==> config.mk <==
export PLATFORM = ihp-sg13g2
export DESIGN_NAME = alu_mc
export DESIGN_NICKNAME = d
export VERILOG_FILES = /design/src/rtl/alu_mc_pkg.sv /design/src/rtl/alu_mc_iter.sv /design/src/rtl/alu_mc.sv
export SDC_FILE = /design/constraint.sdc
export NUM_CORES = 1
export LEC_CHECK = 0
export CORE_UTILIZATION = 30
export CTS_CLUSTER_SIZE = 6
export DETAILED_ROUTE_END_ITERATION = 8
export DONT_BUFFER_PORTS = 1
export HOLD_SLACK_MARGIN = 0.1
export RECOVER_POWER = 50
export SETUP_SLACK_MARGIN = 0.1
export SLEW_MARGIN = 20
export SYNTH_ARGS = -nofsm -noshare
export SYNTH_HDL_FRONTEND = slang
export SYNTH_HIERARCHICAL = 1
export SYNTH_SLANG_ARGS = --single-unit
==> constraint.sdc <==
create_clock -name clk -period 6.4 [get_ports clk]
set_clock_uncertainty 0.1 [all_clocks]
set_input_delay 0.96 -clock clk [delete_from_list [all_inputs] [get_ports clk]]
set_output_delay 0.96 -clock clk [all_outputs]
set_load 0.1 [all_outputs]
==> src/rtl/alu_mc_pkg.sv <==
// Shared types and constants for the multi-cycle ALU.
// The ALU_MC_DIV_EN macro adds the DIV state to the FSM state type.
package alu_mc_pkg;

  localparam int unsigned ALU_MC_WIDTH = 32;

  typedef enum logic [3:0] {
    ALU_ADD   = 4'd0,
    ALU_SUB   = 4'd1,
    ALU_AND   = 4'd2,
    ALU_OR    = 4'd3,
    ALU_SLT   = 4'd4,
    ALU_SLTU  = 4'd5,
    ALU_XOR   = 4'd6,
    ALU_NOR   = 4'd7,
    ALU_MULT  = 4'd8,
    ALU_MULTU = 4'd9,
    ALU_DIV   = 4'd10,
    ALU_DIVU  = 4'd11,
    ALU_MFHI  = 4'd12,
    ALU_MFLO  = 4'd13,
    ALU_RSV14 = 4'd14,
    ALU_RSV15 = 4'd15
  } alu_ctl_e;

`ifdef ALU_MC_DIV_EN
  typedef enum logic [1:0] {
    ST_IDLE = 2'd0,
    ST_MUL  = 2'd1,
    ST_DIV  = 2'd2,
    ST_FIX  = 2'd3
  } state_e;
`else
  typedef enum logic [1:0] {
    ST_IDLE = 2'd0,
    ST_MUL  = 2'd1,
    ST_FIX  = 2'd3
  } state_e;
`endif

endpackage

==> src/rtl/alu_mc_iter.sv <==
// Iterative magnitude datapath: shift-add multiplier and, with
// ALU_MC_DIV_EN defined, a restoring divider. One step per enabled cycle,
// WIDTH steps per operation; last flags the final step.
module alu_mc_iter
  import alu_mc_pkg::*;
#(
  parameter int unsigned WIDTH = ALU_MC_WIDTH
) (
  input  logic             clk,
  input  logic             reset,
  input  logic             load,
`ifdef ALU_MC_DIV_EN
  input  logic             div_sel,
`endif
  input  logic             step,
  input  logic [WIDTH-1:0] mag_a,
  input  logic [WIDTH-1:0] mag_b,
  output logic             last,
  output logic [WIDTH-1:0] out_hi,
  output logic [WIDTH-1:0] out_lo
);

  localparam int unsigned CW = $clog2(WIDTH);

  logic [WIDTH-1:0] acc;
  logic [WIDTH-1:0] lo_q;
  logic [WIDTH-1:0] opnd;
  logic [CW-1:0]    cnt;
  logic [WIDTH:0]   mul_sum;
  logic [WIDTH-1:0] nxt_acc;
  logic [WIDTH-1:0] nxt_lo;
`ifdef ALU_MC_DIV_EN
  logic             mode_div;
  logic [WIDTH:0]   div_shift;
  logic [WIDTH-1:0] div_diff;
  logic             div_ge;
`endif

  assign last   = step && (cnt == CW'(WIDTH - 1));
  assign out_hi = acc;
  assign out_lo = lo_q;

  // Next value of the accumulator / shift register for one iteration
  always_comb begin
    mul_sum = {1'b0, acc} + (lo_q[0] ? {1'b0, opnd} : '0);
    nxt_acc = mul_sum[WIDTH:1];
    nxt_lo  = {mul_sum[0], lo_q[WIDTH-1:1]};
`ifdef ALU_MC_DIV_EN
    div_shift = {acc, lo_q[WIDTH-1]};
    div_ge    = (div_shift >= {1'b0, opnd});
    div_diff  = div_shift[WIDTH-1:0] - opnd;
    if (mode_div) begin
      nxt_acc = div_ge ? div_diff : div_shift[WIDTH-1:0];
      nxt_lo  = {lo_q[WIDTH-2:0], div_ge};
    end
`endif
  end

  // Operand load, per-cycle step and iteration counter
  always_ff @(posedge clk) begin
    if (reset) begin
      acc  <= '0;
      lo_q <= '0;
      opnd <= '0;
      cnt  <= '0;
`ifdef ALU_MC_DIV_EN
      mode_div <= 1'b0;
`endif
    end else if (load) begin
      acc  <= '0;
      lo_q <= mag_a;
      opnd <= mag_b;
      cnt  <= '0;
`ifdef ALU_MC_DIV_EN
      mode_div <= div_sel;
`endif
    end else if (step) begin
      acc  <= nxt_acc;
      lo_q <= nxt_lo;
      cnt  <= cnt + 1'b1;
    end
  end

endmodule

==> src/rtl/alu_mc.sv <==
// Multi-cycle ALU: single-cycle logic ops, iterative multiply and
// (when ALU_MC_DIV_EN is defined) divide, with hi/lo result registers.
module alu_mc
  import alu_mc_pkg::*;
#(
  parameter int unsigned WIDTH = ALU_MC_WIDTH
) (
  input  logic             clk,
  input  logic             reset,
  input  logic             start,
  input  logic [3:0]       alu_ctl,
  input  logic [WIDTH-1:0] src_a,
  input  logic [WIDTH-1:0] src_b,
  output logic [WIDTH-1:0] result,
  output logic             zero,
  output logic             ovf,
  output logic             illegal,
  output logic [WIDTH-1:0] hi,
  output logic [WIDTH-1:0] lo,
  output logic             busy,
  output logic             done
);

  alu_ctl_e         op;
  state_e           state;
  logic             is_mul, is_div, is_illegal, signed_op;
  logic             neg_a, neg_b, neg_p;
  logic [WIDTH-1:0] mag_a, mag_b;
  logic [WIDTH-1:0] add_res, sub_res, sc_res;
  logic             sc_ovf;
  logic             iter_load, iter_step, iter_last;
  logic [WIDTH-1:0] iter_hi, iter_lo, fix_hi, fix_lo;
`ifdef ALU_MC_DIV_EN
  logic             div_op, neg_r;
`endif

  assign op = alu_ctl_e'(alu_ctl);
  assign is_mul = (op == ALU_MULT) || (op == ALU_MULTU);
`ifdef ALU_MC_DIV_EN
  assign is_div    = (op == ALU_DIV) || (op == ALU_DIVU);
  assign iter_step = (state == ST_MUL) || (state == ST_DIV);
`else
  assign is_div    = 1'b0;
  assign iter_step = (state == ST_MUL);
`endif
  assign is_illegal = (op == ALU_RSV14) || (op == ALU_RSV15) ||
                      (!is_div && ((op == ALU_DIV) || (op == ALU_DIVU)));
  assign signed_op = (op == ALU_MULT) || (op == ALU_DIV);
  assign neg_a = signed_op && src_a[WIDTH-1];
  assign neg_b = signed_op && src_b[WIDTH-1];
  assign mag_a = neg_a ? -src_a : src_a;
  assign mag_b = neg_b ? -src_b : src_b;
  assign iter_load = (state == ST_IDLE) && start &&
                     (is_mul || (is_div && (src_b != '0)));
  assign zero = (result == '0);

  alu_mc_iter #(.WIDTH(WIDTH)) u_iter (
    .clk     (clk),
    .reset   (reset),
    .load    (iter_load),
`ifdef ALU_MC_DIV_EN
    .div_sel (is_div),
`endif
    .step    (iter_step),
    .mag_a   (mag_a),
    .mag_b   (mag_b),
    .last    (iter_last),
    .out_hi  (iter_hi),
    .out_lo  (iter_lo)
  );

  // Single-cycle result and signed add/sub overflow
  always_comb begin
    add_res = src_a + src_b;
    sub_res = src_a - src_b;
    sc_res  = '0;
    sc_ovf  = 1'b0;
    case (op)
      ALU_ADD: begin
        sc_res = add_res;
        sc_ovf = (src_a[WIDTH-1] == src_b[WIDTH-1]) && (add_res[WIDTH-1] != src_a[WIDTH-1]);
      end
      ALU_SUB: begin
        sc_res = sub_res;
        sc_ovf = (src_a[WIDTH-1] != src_b[WIDTH-1]) && (sub_res[WIDTH-1] != src_a[WIDTH-1]);
      end
      ALU_AND:  sc_res = src_a & src_b;
      ALU_OR:   sc_res = src_a | src_b;
      ALU_SLT:  sc_res = {{(WIDTH-1){1'b0}}, ($signed(src_a) < $signed(src_b))};
      ALU_SLTU: sc_res = {{(WIDTH-1){1'b0}}, (src_a < src_b)};
      ALU_XOR:  sc_res = src_a ^ src_b;
      ALU_NOR:  sc_res = ~(src_a | src_b);
      ALU_MFHI: sc_res = hi;
      ALU_MFLO: sc_res = lo;
      default:  sc_res = '0;
    endcase
  end

  // Sign correction of the magnitude product / quotient / remainder
  always_comb begin
    {fix_hi, fix_lo} = neg_p ? -{iter_hi, iter_lo} : {iter_hi, iter_lo};
`ifdef ALU_MC_DIV_EN
    if (div_op) begin
      fix_lo = neg_p ? -iter_lo : iter_lo;
      fix_hi = neg_r ? -iter_hi : iter_hi;
    end
`endif
  end

  // Control FSM and all output registers
  always_ff @(posedge clk) begin
    if (reset) begin
      state   <= ST_IDLE;
      result  <= '0;
      ovf     <= 1'b0;
      illegal <= 1'b0;
      hi      <= '0;
      lo      <= '0;
      busy    <= 1'b0;
      done    <= 1'b0;
      neg_p   <= 1'b0;
`ifdef ALU_MC_DIV_EN
      div_op  <= 1'b0;
      neg_r   <= 1'b0;
`endif
    end else begin
      done <= 1'b0;
      case (state)
        ST_IDLE: begin
          if (start) begin
            if (is_mul) begin
              state   <= ST_MUL;
              busy    <= 1'b1;
              ovf     <= 1'b0;
              illegal <= 1'b0;
              neg_p   <= neg_a ^ neg_b;
`ifdef ALU_MC_DIV_EN
              div_op  <= 1'b0;
            end else if (is_div) begin
              ovf     <= 1'b0;
              illegal <= 1'b0;
              if (src_b == '0) begin
                // Divide by zero completes immediately without iterating
                lo   <= '1;
                hi   <= src_a;
                done <= 1'b1;
              end else begin
                state  <= ST_DIV;
                busy   <= 1'b1;
                div_op <= 1'b1;
                neg_p  <= neg_a ^ neg_b;
                neg_r  <= neg_a;
              end
`endif
            end else begin
              result  <= sc_res;
              ovf     <= sc_ovf;
              illegal <= is_illegal;
              done    <= 1'b1;
            end
          end
        end
        ST_MUL: if (iter_last) state <= ST_FIX;
`ifdef ALU_MC_DIV_EN
        ST_DIV: if (iter_last) state <= ST_FIX;
`endif
        ST_FIX: begin
          hi    <= fix_hi;
          lo    <= fix_lo;
          busy  <= 1'b0;
          done  <= 1'b1;
          state <= ST_IDLE;
        end
        default: state <= ST_IDLE;
      endcase
    end
  end

endmodule

**Yosys cells after proc, flatten, opt, wreduce, memory -nomap -nowiden**

Index checks and enable logic that the tools add are counted.

- Bits in read-only memories: 0
- Memory bits (writable): 0
- Output and inout bits: 101
- Register bits after elaboration: 204
- Memories: 0
- Latch bits: 0
- Input port bits: 71
- Logic and storage cells: 96

- Multiply operators: 0
- Reduce and logical (&&, ||, !) cells: 23
- Order comparisons: 2
- Shift operators: 0
- Bitwise gates (word level): 6
- $add $sub $neg: 7
- Muxes and demuxes: 20
- Equal/unequal tests: 25
- Div/mod/pow operators: 0

Operators with widths:

| kind | count |
|---|---|
| one-hot mux 32 bit (10 select lines) | 1 |
| 2-to-1 mux 32 bit | 5 |
| less-than comparator 32 bit | 2 |
| 2-to-1 mux 64 bit | 1 |
| negation 32 bit | 2 |
| negation 64 bit | 1 |
| adder 32 x 33 -> 33 bit | 1 |
| adder 32 bit | 1 |
| AND 32 bit | 1 |
| equality test 4 bit (second input constant) | 8 |
| logical NOT 32 bit | 1 |
| inverter 32 bit | 1 |
| bitwise OR 32 bit | 1 |
| subtractor 32 bit | 1 |
| XOR 32 bit | 1 |
| equality test 4 x 3 -> 1 bit (second input constant) | 4 |
| AND reduction 3 bit | 4 |
| equality test 4 x 2 -> 1 bit (second input constant) | 2 |
| logical AND 1 bit | 7 |
| 2-to-1 mux 1 bit | 6 |
| 2-to-1 mux 2 bit | 3 |
| inequality test 2 bit (second input constant) | 3 |
| one-hot mux 1 bit (2 select lines) | 3 |
| adder 5 x 1 -> 5 bit (second input constant) | 1 |
| 15 further kinds | 22 |

**Depth between registers and ports, before layout**

Gate-level depths: netlist of run 1.

- Depth after elaboration: 5
- Depth in mapped cells: 22
- Depth with buffers taken out: 16

**Modules after synthesis**

Netlist of run 1, hierarchy kept.

By module, submodules not included:

| module | sequential area each (sq um) | area an instance (sq um) | instances | cells each |
|---|---|---|---|---|
| alu_mc | 5045.8 | 21744.4 | 1 | 1874 |
| alu_mc_iter | 4947.9 | 13654.5 | 1 | 1047 |

**Least setup slack after synthesis of run 1**

No wires, ideal clock.

- Kind: input -> register
- Start: in src_a[1]
- End: reg u_iter.lo_q[31], in the netlist u_iter/out_lo[31]
- Library setup time: 0.122 ns
- Buffers on the path: 4
- Arrival: 3.227 ns
- Stages on the path: 20
- Path slack: 2.951 ns
- Required time: 6.178 ns
- Cells stage by stage: buf_4 > nor4_2 > and4_1 > buf_1 > nand4_1 > nor4_1 > and2_1 > buf_1 > nand4_1 > nor3_1 > nand2b_1 > buf_2 > or4_1 > nor2_1 > nand3b_1 > or2_1 > o21ai_1 > and2_1 > a21oi_1 > nor2_1

- Cells in the longest elaborated chain, start to end: 3

Ends and longest elaborated chain:

| element | line | RTL |
|---|---|---|
| start, declared | alu_mc.sv:12 | `input logic [WIDTH-1:0] src_a,` |
| negation 32 bit | alu_mc.sv:51 | `assign mag_a = neg_a ? -src_a : src_a;` |
| 2-to-1 mux 32 bit | alu_mc.sv:51 |  |
| via mag_a[31] | alu_mc.sv:28 | `logic [WIDTH-1:0] mag_a, mag_b;` |
| 2-to-1 mux 32 bit | alu_mc_iter.sv:69 | `end else if (load) begin` |
| end signal, assigned | alu_mc_iter.sv:71 | `lo_q <= mag_a;` |
| end signal, assigned | alu_mc_iter.sv:79 | `lo_q <= nxt_lo;` |
| end, declared | alu_mc_iter.sv:26 | `logic [WIDTH-1:0] lo_q;` |

The timed path passes the listed nets, and every way through them passes these cells.
A chain may end at the register's enable or synchronous reset.

**Worst setup path after layout of run 1**

- Start: reg u_iter.lo_q[1], in the netlist u_iter/out_lo[1]
- End: reg hi[31]

- Cells in the longest elaborated chain, start to end: 2

Ends and longest elaborated chain:

| element | line | RTL |
|---|---|---|
| negation 64 bit | alu_mc.sv:101 | `{fix_hi, fix_lo} = neg_p ? -{iter_hi, iter_lo} : {iter_hi, iter_lo};` |
| 2-to-1 mux 64 bit | alu_mc.sv:101 |  |
| end signal, assigned | alu_mc.sv:168 | `hi <= fix_hi;` |
| end, declared | alu_mc.sv:18 | `output logic [WIDTH-1:0] hi,` |

Every way passes these cells.

==> metrics.md, run 1 <==
| Metric | Value |
|---|---|
| XOR/XNOR Fraction of Synth Area | 10.3% |
| Crit path required time | between 6000 and 7000 ps |
| Total GRT Usage | 8.61% |
| CTS tree | done |
| Metal4 usage in global routing | less than 1% |
| P_leak | 5.07 uW |
| Area of the multi-input gates | around 22,000 sq um |
| Post-Syn Instances | slightly below 3,000 |
| Simple-gate share of the synthesized area | 30.3% |
| Mux cell area share after synthesis | 0.984% |
| Die X | ~380 microns |
| Warnings from Yosys | 4 |
| Drc violations | 0 |
| Main combinational cell family by area after synthesis | simple AND/OR/NAND/NOR gates |
| Worst-path clk slew | about 20 ps |
| GRT overflow | 0 |
| Filler cell count | approximately 7,900 |
| Die area | 143,000 sq um |
| Hold Path Class | reg2reg |
| Outcome | completed |
| Cts repair resizes | 0 |
| FF/Latch Area | 9990 sq um |
| # Post-CTS Setup Buffers | 0 |
| Clock Latency Late Sink | around 280 ps |
| RD Place Congestion | a little under 0.5 |
| Compound-Gate Fraction of Synth Area | a little over a fifth |
| Primary FF master, synth | dfrbpq_1 |
| Nets@finish | between 3,000 and 4,000 |
| Endpoints failing hold | 0 |
| CTS Buffer Depth | 3 |
| Yosys reg bits | approximately 200 |
| Worst Max-Slew Pin Slew | approximately 840 ps |
| Initial DRC count | approximately 1,600 |
| Share of post-route cells with drive strength above 1 | 1.99% |
| First-pass GRT wire length | around 140,000 microns |
| Largest net degree at the start of global routing | 121 |
| GR Util Metal3 | between 10% and 20% |
| Die Span Y | 379 microns |
| CTS Sinks | around 200 |
| Tap cells | 0 |
| Post-DP HPWL | 77,100 microns |
| VDD IR-drop max | 7660 uV |
| CP max stage cell | nor4_1 |
| Final period util | between 60% and 70% |
| F_max | 248 MHz |
| Worst stage delay on the critical path | 510 ps |
| Vias per cell | 6.69 |
| Most frequent cells in the layout | nand2_1 (371), nor2_1 (345), o21ai_1 (308), a21oi_1 (288) |
| CP cell instances | or4_1 > nor4_1 > nand4_1 > nor4_1 > nand4_1 > nor4_1 > nand3_1 > or4_1 > or4_1 > nor3_2 > nand2b_2 > o21ai_1 > xor2_1 > o21ai_1 |
| Vias | ~20,000 |
| Setup TNS | 0 ps |
| Hold buffer count at CTS | 0 |
| Post-DRT Antenna Nets | 0 |
| CTS Buf Count | 43 |
| Area delta synth->final | 6.08% |
| Rows | 90 |
| Commonest non-fill, non-tap cell in the layout | nand2_1 |
| CP Launch Type | flip-flop |
| Tmin final | 4030 ps |
| CP arrival | 4080 ps |
| Power density cells | between 100 and 150 nW/um^2 |
| CP max FO | 7 |
| Initial core utilization | between 30% and 40% |
| # setup viols final | 0 |
| RSZ-0062 raised after global routing | no |
| Final Util | about a third |
| CP Capture Type | flip-flop |
| Routed length per instance | 32.2 microns |
| Antenna cells | 0 |
| DR pass1 iterations | 5 |
| Post-Syn Area | ~35,000 sq um |
| Final Max Slew Viols | 0 |
| Clock root buffer | buf_16 |
| Max-Cap Viols | 0 |
| Register area share after synthesis | ~28% |
| Relative slew slack | ~67% |
| IO Count | approximately 170 |
| Worst Setup Path Type | reg2reg |
| Max-fanout violation count | 0 |
| H-tree depth | 3 |
| WL final | 97,100 microns |
| Initial antenna violation count | 0 |
| Gr busiest metal | Metal2 |
| Hold slack | 219 ps |
| I/O Buffers | 0 |
| Syn avg cell area | 12.1 sq um |
| Metal2 Usage GRT | 20.3% |
| Distinct cells, synth | 41 |
| Vias in the first global route | roughly 19,000 |
| CORE AREA | ~120,000 sq um |
## Yosys cell counts, types with 13 or more instances
cell type | count | area share, %
a21o_1 | 37 | 1.3
a21oi_1 | 288 | 7.4
a221oi_1 | 69 | 2.8
a22oi_1 | 49 | 1.5
and2_1 | 52 | 1.3
and3_1 | 17 | 0.61
buf_1 | 291 | 6.0
buf_2 | 13 | 0.33
buf_8 | 15 | 1.0
dfrbpq_1 | 204 | 28
inv_1 | 88 | 1.4
mux2_1 | 16 | 0.82
nand2_1 | 371 | 7.6
nand2b_1 | 105 | 2.7
nand3_1 | 62 | 1.6
nand4_1 | 31 | 0.95
nor2_1 | 345 | 7.1
nor2b_1 | 55 | 1.4
nor3_1 | 91 | 2.3
nor4_1 | 43 | 1.3
o21ai_1 | 308 | 7.9
or2_1 | 48 | 1.2
or4_1 | 15 | 0.62
xnor2_1 | 167 | 6.8
xor2_1 | 84 | 3.4
## worst max-delay path, delay by kind of cell, from the launching register on
family | cells | cell delay (ps)
and+or+nand+nor | 11 | 3270
DFF | 1 | 220
AOI/OAI and AO/OA | 2 | 170
xor gates and xnor gates | 1 | 140
## sequential cells by signal (all words and copies together) (netlist names)
name and cells:
u_iter/out_hi 32, neg_p 1, done 1, u_iter/out_lo 32, state 2, illegal 1
u_iter/opnd 32, ovf 1, u_iter/cnt 5, busy 1, hi 32, lo 32
result 32
## metal layers
layer	vias up	routed length, microns	share of wire, %
Metal1	9945	-	-
Metal2	9486	47000	48
Metal5	-	84	0.086
Metal4	17	5440	5.6
Metal3	725	44600	46
## path summary, 6_finish.rpt
kind / from / end / slack [ps] / depth (start not counted)
max: u_iter/out_lo[1]$_SDFFE_PP0P_ / hi[31]$_SDFFE_PP0P_ / 2370 / 14
min: state[1]$_SDFFE_PP0P_ / state[1]$_SDFFE_PP0P_ / 220 / 1
max reg2reg: u_iter/out_lo[1]$_SDFFE_PP0P_ / hi[31]$_SDFFE_PP0P_ / 2370 / 14
min reg2reg: state[1]$_SDFFE_PP0P_ / state[1]$_SDFFE_PP0P_ / 220 / 1
## kinds of logic (layout without fill, tap and decap cells)
family,count (synthesis),count (layout)
flops,204,204
compound gates,752,752
other cells,2,204
buf+inv,421,312
mux,18,18
simple gates,1273,1273
xor+xnor,251,251
## metrics by stage
step | std cells | total power, uW | cell area, sq um | worst slack, ps
floorplan | 3123 | 2230 | 36900 | 2950
global placement | 2965 | 2260 | 35400 | 2570
detailed placement | 2965 | 2270 | 35400 | 2490
CTS | 3014 | 3870 | 37600 | 2820
global route | 3014 | 3980 | 37600 | 2100
finish | 3014 | 3870 | 37600 | 2370
## power breakdown
part	total (uW)	switching [uW]	internal [uW]
Clock	1610	495	1110
Sequential	1850	83.4	1770
Combinational	414	258	156
## layout make-up
type                            count  area share, %
Clock buffer                       49           5.92
Tie cell                          204           3.94
Inverter                           90           1.32
Multi-Input combinational cell   2294           58.9
Timing Repair Buffer              173           3.34
Sequential cell                   204           26.6
Note: power is estimated with default switching activity, not from simulation.
==> run 2, diff against run 1 <==
==> constraint.sdc (replaced) <==
create_clock -name clk -period 3.9 [get_ports clk]
set_clock_uncertainty 0.1 [all_clocks]
set_input_delay 0.585 -clock clk [delete_from_list [all_inputs] [get_ports clk]]
set_output_delay 0.585 -clock clk [all_outputs]
set_load 0.1 [all_outputs]
==> metrics.md, run 2 (synthesized netlist as in run 1, its figures left out) <==
| Metric | Value |
|---|---|
| Outcome | completed |
| DR pass1 iterations | 5 |
| CORE AREA | between 100,000 and 150,000 sq um |
| Most frequent cells in the layout | nand2_1 (371), nor2_1 (345), o21ai_1 (308), a21oi_1 (288) |
| Endpoints failing hold | 0 |
| First-pass GRT wire length | 142,000 microns |
| # Post-CTS Setup Buffers | 0 |
| Final Max Slew Viols | 0 |
| Total GRT Usage | between 8 and 9% |
| Worst Max-Slew Pin Slew | between 800 and 900 ps |
| Die X | ~380 microns |
| Rows | 90 |
| I/O Buffers | 0 |
| Drc violations | 0 |
| Share of post-route cells with drive strength above 1 | ~2.2% |
| RD Place Congestion | between 0.4 and 0.5 |
| Final period util | ~85% |
| Hold Path Class | reg2reg |
| Worst-path clk slew | about 20 ps |
| Crit path required time | just under 4000 ps |
| IO Count | approximately 170 |
| Tap cells | 0 |
| Initial core utilization | a little under a third |
| Vias per cell | 6.76 |
| Post-DP HPWL | 77,500 microns |
| RSZ-0062 raised after global routing | no |
| Initial antenna violation count | 1 |
| R2R Path Start | u_iter/out_lo[0]$_SDFFE_PP0P_ |
| CTS Buf Count | between 40 and 50 |
| R2R depth | 14 |
| DR WL Metal4 | approximately 6700 microns |
| Vias in the first global route | ~19,000 |
| Metal4 usage in global routing | 0.468% |
| Metal3 wire length | 44,600 microns |
| R2R Setup Slk | roughly 580 ps |
| Worst Setup Path Type | reg2reg |
| CTS tree | done |
| WHS Endpoint | neg_p$_SDFFE_PP0P_ |
| Antenna cells | 0 |
| Filler cell count | 7,888 |
| Area delta synth->final | 6.13% |
| Reg2reg end | hi[31]$_SDFFE_PP0P_ |
| CP max FO | 8 |
| Vias | 20,379 |
| Cts repair resizes | 0 |
| Setup TNS | 0 ps |
| Max-fanout violation count | 0 |
| Clock Latency Late Sink | about 280 ps |
| Die area | between 100,000 and 150,000 sq um |
| CTS Buffer Depth | 3 |
| CTS Sinks | ~200 |
| Gr busiest metal | Metal2 |
| Routed length per instance | 32.3 microns |
| GRT overflow | 0 |
| Hold Crit Depth | 2 |
| H-tree depth | 3 |
| Largest net degree at the start of global routing | about 120 |
| VDD IR-drop max | between 5000 and 6000 uV |
| WL final | between 90,000 and 100,000 microns |
| Nets@finish | between 3,000 and 4,000 |
| Max-Cap Viols | 0 |
| Metal2 Usage GRT | around a fifth |
| CP Capture Type | flip-flop |
| CP arrival | between 3000 and 4000 ps |
| Tmin final | 3320 ps |
| Post-DRT Antenna Nets | 0 |
| Relative slew slack | about 67% |
| F_max | 301 MHz |
| CP Launch Type | flip-flop |
| Power density cells | ~170 nW/um^2 |
| Wl on Metal2 | between 40,000 and 50,000 microns |
| FF/Latch Area | roughly 10000 sq um |
| Clock root buffer | buf_16 |
| Area of the multi-input gates | roughly 22,000 sq um |
| Overall Power | 6350 uW |
| Die Span Y | between 300 and 400 microns |
| P_leak | 5.07 uW |
| HP Start | neg_p$_SDFFE_PP0P_ |
| GR Util Metal3 | about 14% |
| # setup viols final | 0 |
| Commonest non-fill, non-tap cell in the layout | nand2_1 |
| Initial DRC count | roughly 1,500 |
| Hold buffer count at CTS | 0 |
## run 2: cell types whose count changed in the layout (fill, tap and decap cells not counted)
cell / delta
buf_2: +3
inv_2: +1
buf_1: -3
inv_1: -1
nor4_2: +1
nor4_1: -1
## run 2: per-layer routing
layer   share of wire, %  up-vias
Metal1                 -     9958
Metal2                47     9565
Metal3                46      828
Metal4               6.9       28
Metal5              0.29        -
## run 2: worst max path at each step
stage	startpoint	endpoint	slack, ps
finish	u_iter/out_lo[0]$_SDFFE_PP0P_	hi[31]$_SDFFE_PP0P_	580
global route	u_iter/out_lo[0]$_SDFFE_PP0P_	hi[31]$_SDFFE_PP0P_	240
CTS	u_iter/out_lo[0]$_SDFFE_PP0P_	hi[31]$_SDFFE_PP0P_	660
detailed placement	src_a[0]	u_iter/out_lo[31]$_SDFFE_PP0P_	510
global placement	src_a[0]	u_iter/out_lo[31]$_SDFFE_PP0P_	500
floorplan	src_a[1]	u_iter/out_lo[31]$_SDFFE_PP0P_	830
## run 2: metrics by stage
| stage | setup WS, ps | hold WS, ps | area (sq um) | cells | util (%) |
|---|---|---|---|---|---|
| floorplan | 826 | 200 | 36900 | 3123 | - |
| global placement | 502 | 193 | 35400 | 2965 | 30.3 |
| detailed placement | 514 | 198 | 35400 | 2965 | 30.3 |
| CTS | 660 | 205 | 37600 | 3014 | 32.2 |
| global route | 241 | 221 | 37600 | 3014 | 32.2 |
| finish | 577 | 212 | 37600 | 3014 | 32.2 |
## run 2: report_power, final
part / internal [uW] / total, uW / switching, uW
clock: 1820 / 2630 / 802
sequential: 2900 / 3040 / 137
combinational: 258 / 685 / 426
total: 4980 / 6350 / 1360
## run 2: layout make-up
class	instances	share of cell area [%]
Clock buffer	49	5.92
Inverter	90	1.32
Multi-Input combinational cell	2294	58.9
Sequential cell	204	26.6
Tie cell	204	3.94
Timing Repair Buffer	173	3.36
## run 2: worst max-delay path, stage by stage, from the launching register on
cell      delay [ps]
dfrbpq_1         230
or4_1            270
nor4_1           250
nand4_1          260
nor4_2           230
nand4_1          270
nor4_2           250
nand3_1          230
or4_1            320
or4_1            260
nor3_2           140
nand2b_2          70
o21ai_1          110
xor2_1           130
o21ai_1           60
==> run 3, diff against run 2 <==
--- a/config.mk
+++ b/config.mk
@@ -5,13 +5,17 @@
 export SDC_FILE = /design/constraint.sdc
 export NUM_CORES = 1
 export LEC_CHECK = 0
+export CELL_PAD_IN_SITES_DETAIL_PLACEMENT = 0
+export CELL_PAD_IN_SITES_GLOBAL_PLACEMENT = 1
 export CORE_UTILIZATION = 30
 export CTS_CLUSTER_SIZE = 6
 export DETAILED_ROUTE_END_ITERATION = 8
 export DONT_BUFFER_PORTS = 1
 export HOLD_SLACK_MARGIN = 0.1
+export PLACE_DENSITY_LB_ADDON = 0.1
 export RECOVER_POWER = 50
 export SETUP_SLACK_MARGIN = 0.1
+export SKIP_CTS_REPAIR_TIMING = 1
 export SLEW_MARGIN = 20
 export SYNTH_ARGS = -nofsm -noshare
 export SYNTH_HDL_FRONTEND = slang
==> metrics.md, run 3 (synthesized netlist as in run 1, its figures left out) <==
| Metric | Value |
|---|---|
| Die X | 379 microns |
| Power density cells | about 170 nW/um^2 |
| Worst stage delay on the critical path | approximately 330 ps |
| CP max stage cell | or4_1 |
| Relative slew slack | roughly two thirds |
| Routed length per instance | approximately 36 microns |
| Outcome | completed |
| First-pass GRT wire length | 156,000 microns |
| Die area | 143,000 sq um |
| Clock root buffer | buf_16 |
| CP cell instances | or4_1 > nor4_2 > nand4_1 > nor4_1 > nand4_1 > nor4_2 > nand3_1 > or4_1 > or4_1 > nor3_2 > nand2b_2 > o21ai_1 > xor2_1 > o21ai_1 |
| Initial DRC count | approximately 1,100 |
| Min setup slack post-route | 577 ps |
| RSZ-0062 raised after global routing | no |
| Vias in the first global route | 19,507 |
| Worst-path clk slew | roughly 20 ps |
| H-tree depth | 3 |
| Area delta synth->final | 6.35% |
| Crit path required time | between 3000 and 4000 ps |
| Metal3 wire length | ~53,000 microns |
| CP max FO | 7 |
| CTS Buf Count | between 40 and 50 |
| CTS Buffer Depth | 3 |
| Filler cell count | ~8,000 |
| Total GRT Usage | about a tenth |
| CORE AREA | approximately 120,000 sq um |
| RD Place Congestion | 0.472 |
| CTS Sinks | a little over 200 |
| DR WL Metal4 | about 2900 microns |
| VDD IR-drop max | approximately 3000 uV |
| CP dominant cell by count | or4_1 |
| Wl on Metal2 | ~53,000 microns |
| IO Count | approximately 170 |
| Max-Cap Viols | 0 |
| Clock Latency Late Sink | about 280 ps |
| Tap cells | 0 |
| Worst Setup Path Type | reg2reg |
| Initial core utilization | 30.3% |
| Vias per cell | around 6.5 |
| Final period util | between 80% and 90% |
| Post-DRT Antenna Nets | 0 |
| Initial antenna violation count | 0 |
| # setup viols final | 0 |
| CP arrival | about 3400 ps |
| Worst Max-Slew Pin Slew | 873 ps |
| Endpoints failing hold | 0 |
| Setup TNS | 0 ps |
| Max-fanout violation count | 0 |
| Commonest non-fill, non-tap cell in the layout | nand2_1 |
| Final Cell Area | 37,600 sq um |
| Post-DP HPWL | 88,000 microns |
| Vias | roughly 20,000 |
| Worst path top cell family by delay | simple AND/OR/NAND/NOR gates |
| Placed Area | around 35,000 sq um |
| Tmin final | 3320 ps |
| Most frequent cells in the layout | nand2_1 (371), nor2_1 (345), o21ai_1 (308), a21oi_1 (288) |
| Worst path bufs/invs | 0 |
| CP Capture Type | flip-flop |
| Share of post-route cells with drive strength above 1 | 2.22% |
| CTS tree | done |
| Worst slack, placed | roughly 410 ps |
| GRT overflow | 0 |
| P_leak | slightly above 5 uW |
| Hold Path Class | reg2reg |
| F_max | 301 MHz |
| Final Max Slew Viols | 0 |
| CP Launch Type | flip-flop |
| WL final | between 100,000 and 150,000 microns |
| I/O Buffers | 0 |
| Die Span Y | between 300 and 400 microns |
| Antenna cells | 0 |
| Nets@finish | just over 3,000 |
| DR pass1 iterations | 5 |
| Drc violations | 0 |
| Largest net degree at the start of global routing | between 100 and 150 |
| Rows | 90 |
## run 3: path summary, 6_finish.rpt
| check | from | endpoint | slack [ps] | cells past startpoint |
|---|---|---|---|---|
| max reg2reg | u_iter/out_lo[0]$_SDFFE_PP0P_ | hi[31]$_SDFFE_PP0P_ | 580 | 14 |
| max | u_iter/out_lo[0]$_SDFFE_PP0P_ | hi[31]$_SDFFE_PP0P_ | 580 | 14 |
| min | u_iter/opnd[7]$_SDFFE_PP0P_ | u_iter/opnd[7]$_SDFFE_PP0P_ | 210 | 2 |
| min reg2reg | u_iter/opnd[7]$_SDFFE_PP0P_ | u_iter/opnd[7]$_SDFFE_PP0P_ | 210 | 2 |
## run 3: power by group
| part | total [uW] | internal (uW) | switching, uW |
|---|---|---|---|
| clock | 2680 | 1820 | 855 |
| combinational | 706 | 259 | 447 |
| sequential | 3030 | 2900 | 136 |
| total | 6420 | 4980 | 1440 |
## run 3: tightest hold or removal path, stage by stage (launching register included)
cell	delay, ps
dfrbpq_1	170
nand2b_1	40
a21oi_1	60
## run 3: area by class of cell
type | count | area, sq um | area share [%]
Multi-Input combinational cell | 2294 | 22100 | 58.8
Inverter | 90 | 497 | 1.32
Sequential cell | 204 | 9990 | 26.5
Tie cell | 204 | 1480 | 3.93
Clock buffer | 49 | 2220 | 5.90
Timing Repair Buffer | 182 | 1330 | 3.53
## run 3: metal layers
metal   global-route usage, %  vias to the layer above  part of all wire [%]
Metal5                      0                        -                  0.14
Metal4                 0.0555                       14                   2.7
Metal2                   21.8                     9235                    48
Metal1                      -                     9982                     -
Metal3                   17.1                      445                    49
## run 3: metrics by stage
step / hold WS (ps) / power, uW / std cells / util, %
floorplan: 200 / 3650 / 3123 / -
global placement: 201 / 3760 / 2974 / 30.4
detailed placement: 204 / 3760 / 2974 / 30.4
CTS: 211 / 6450 / 3023 / 32.3
global route: 226 / 6640 / 3023 / 32.2
finish: 213 / 6420 / 3023 / 32.2
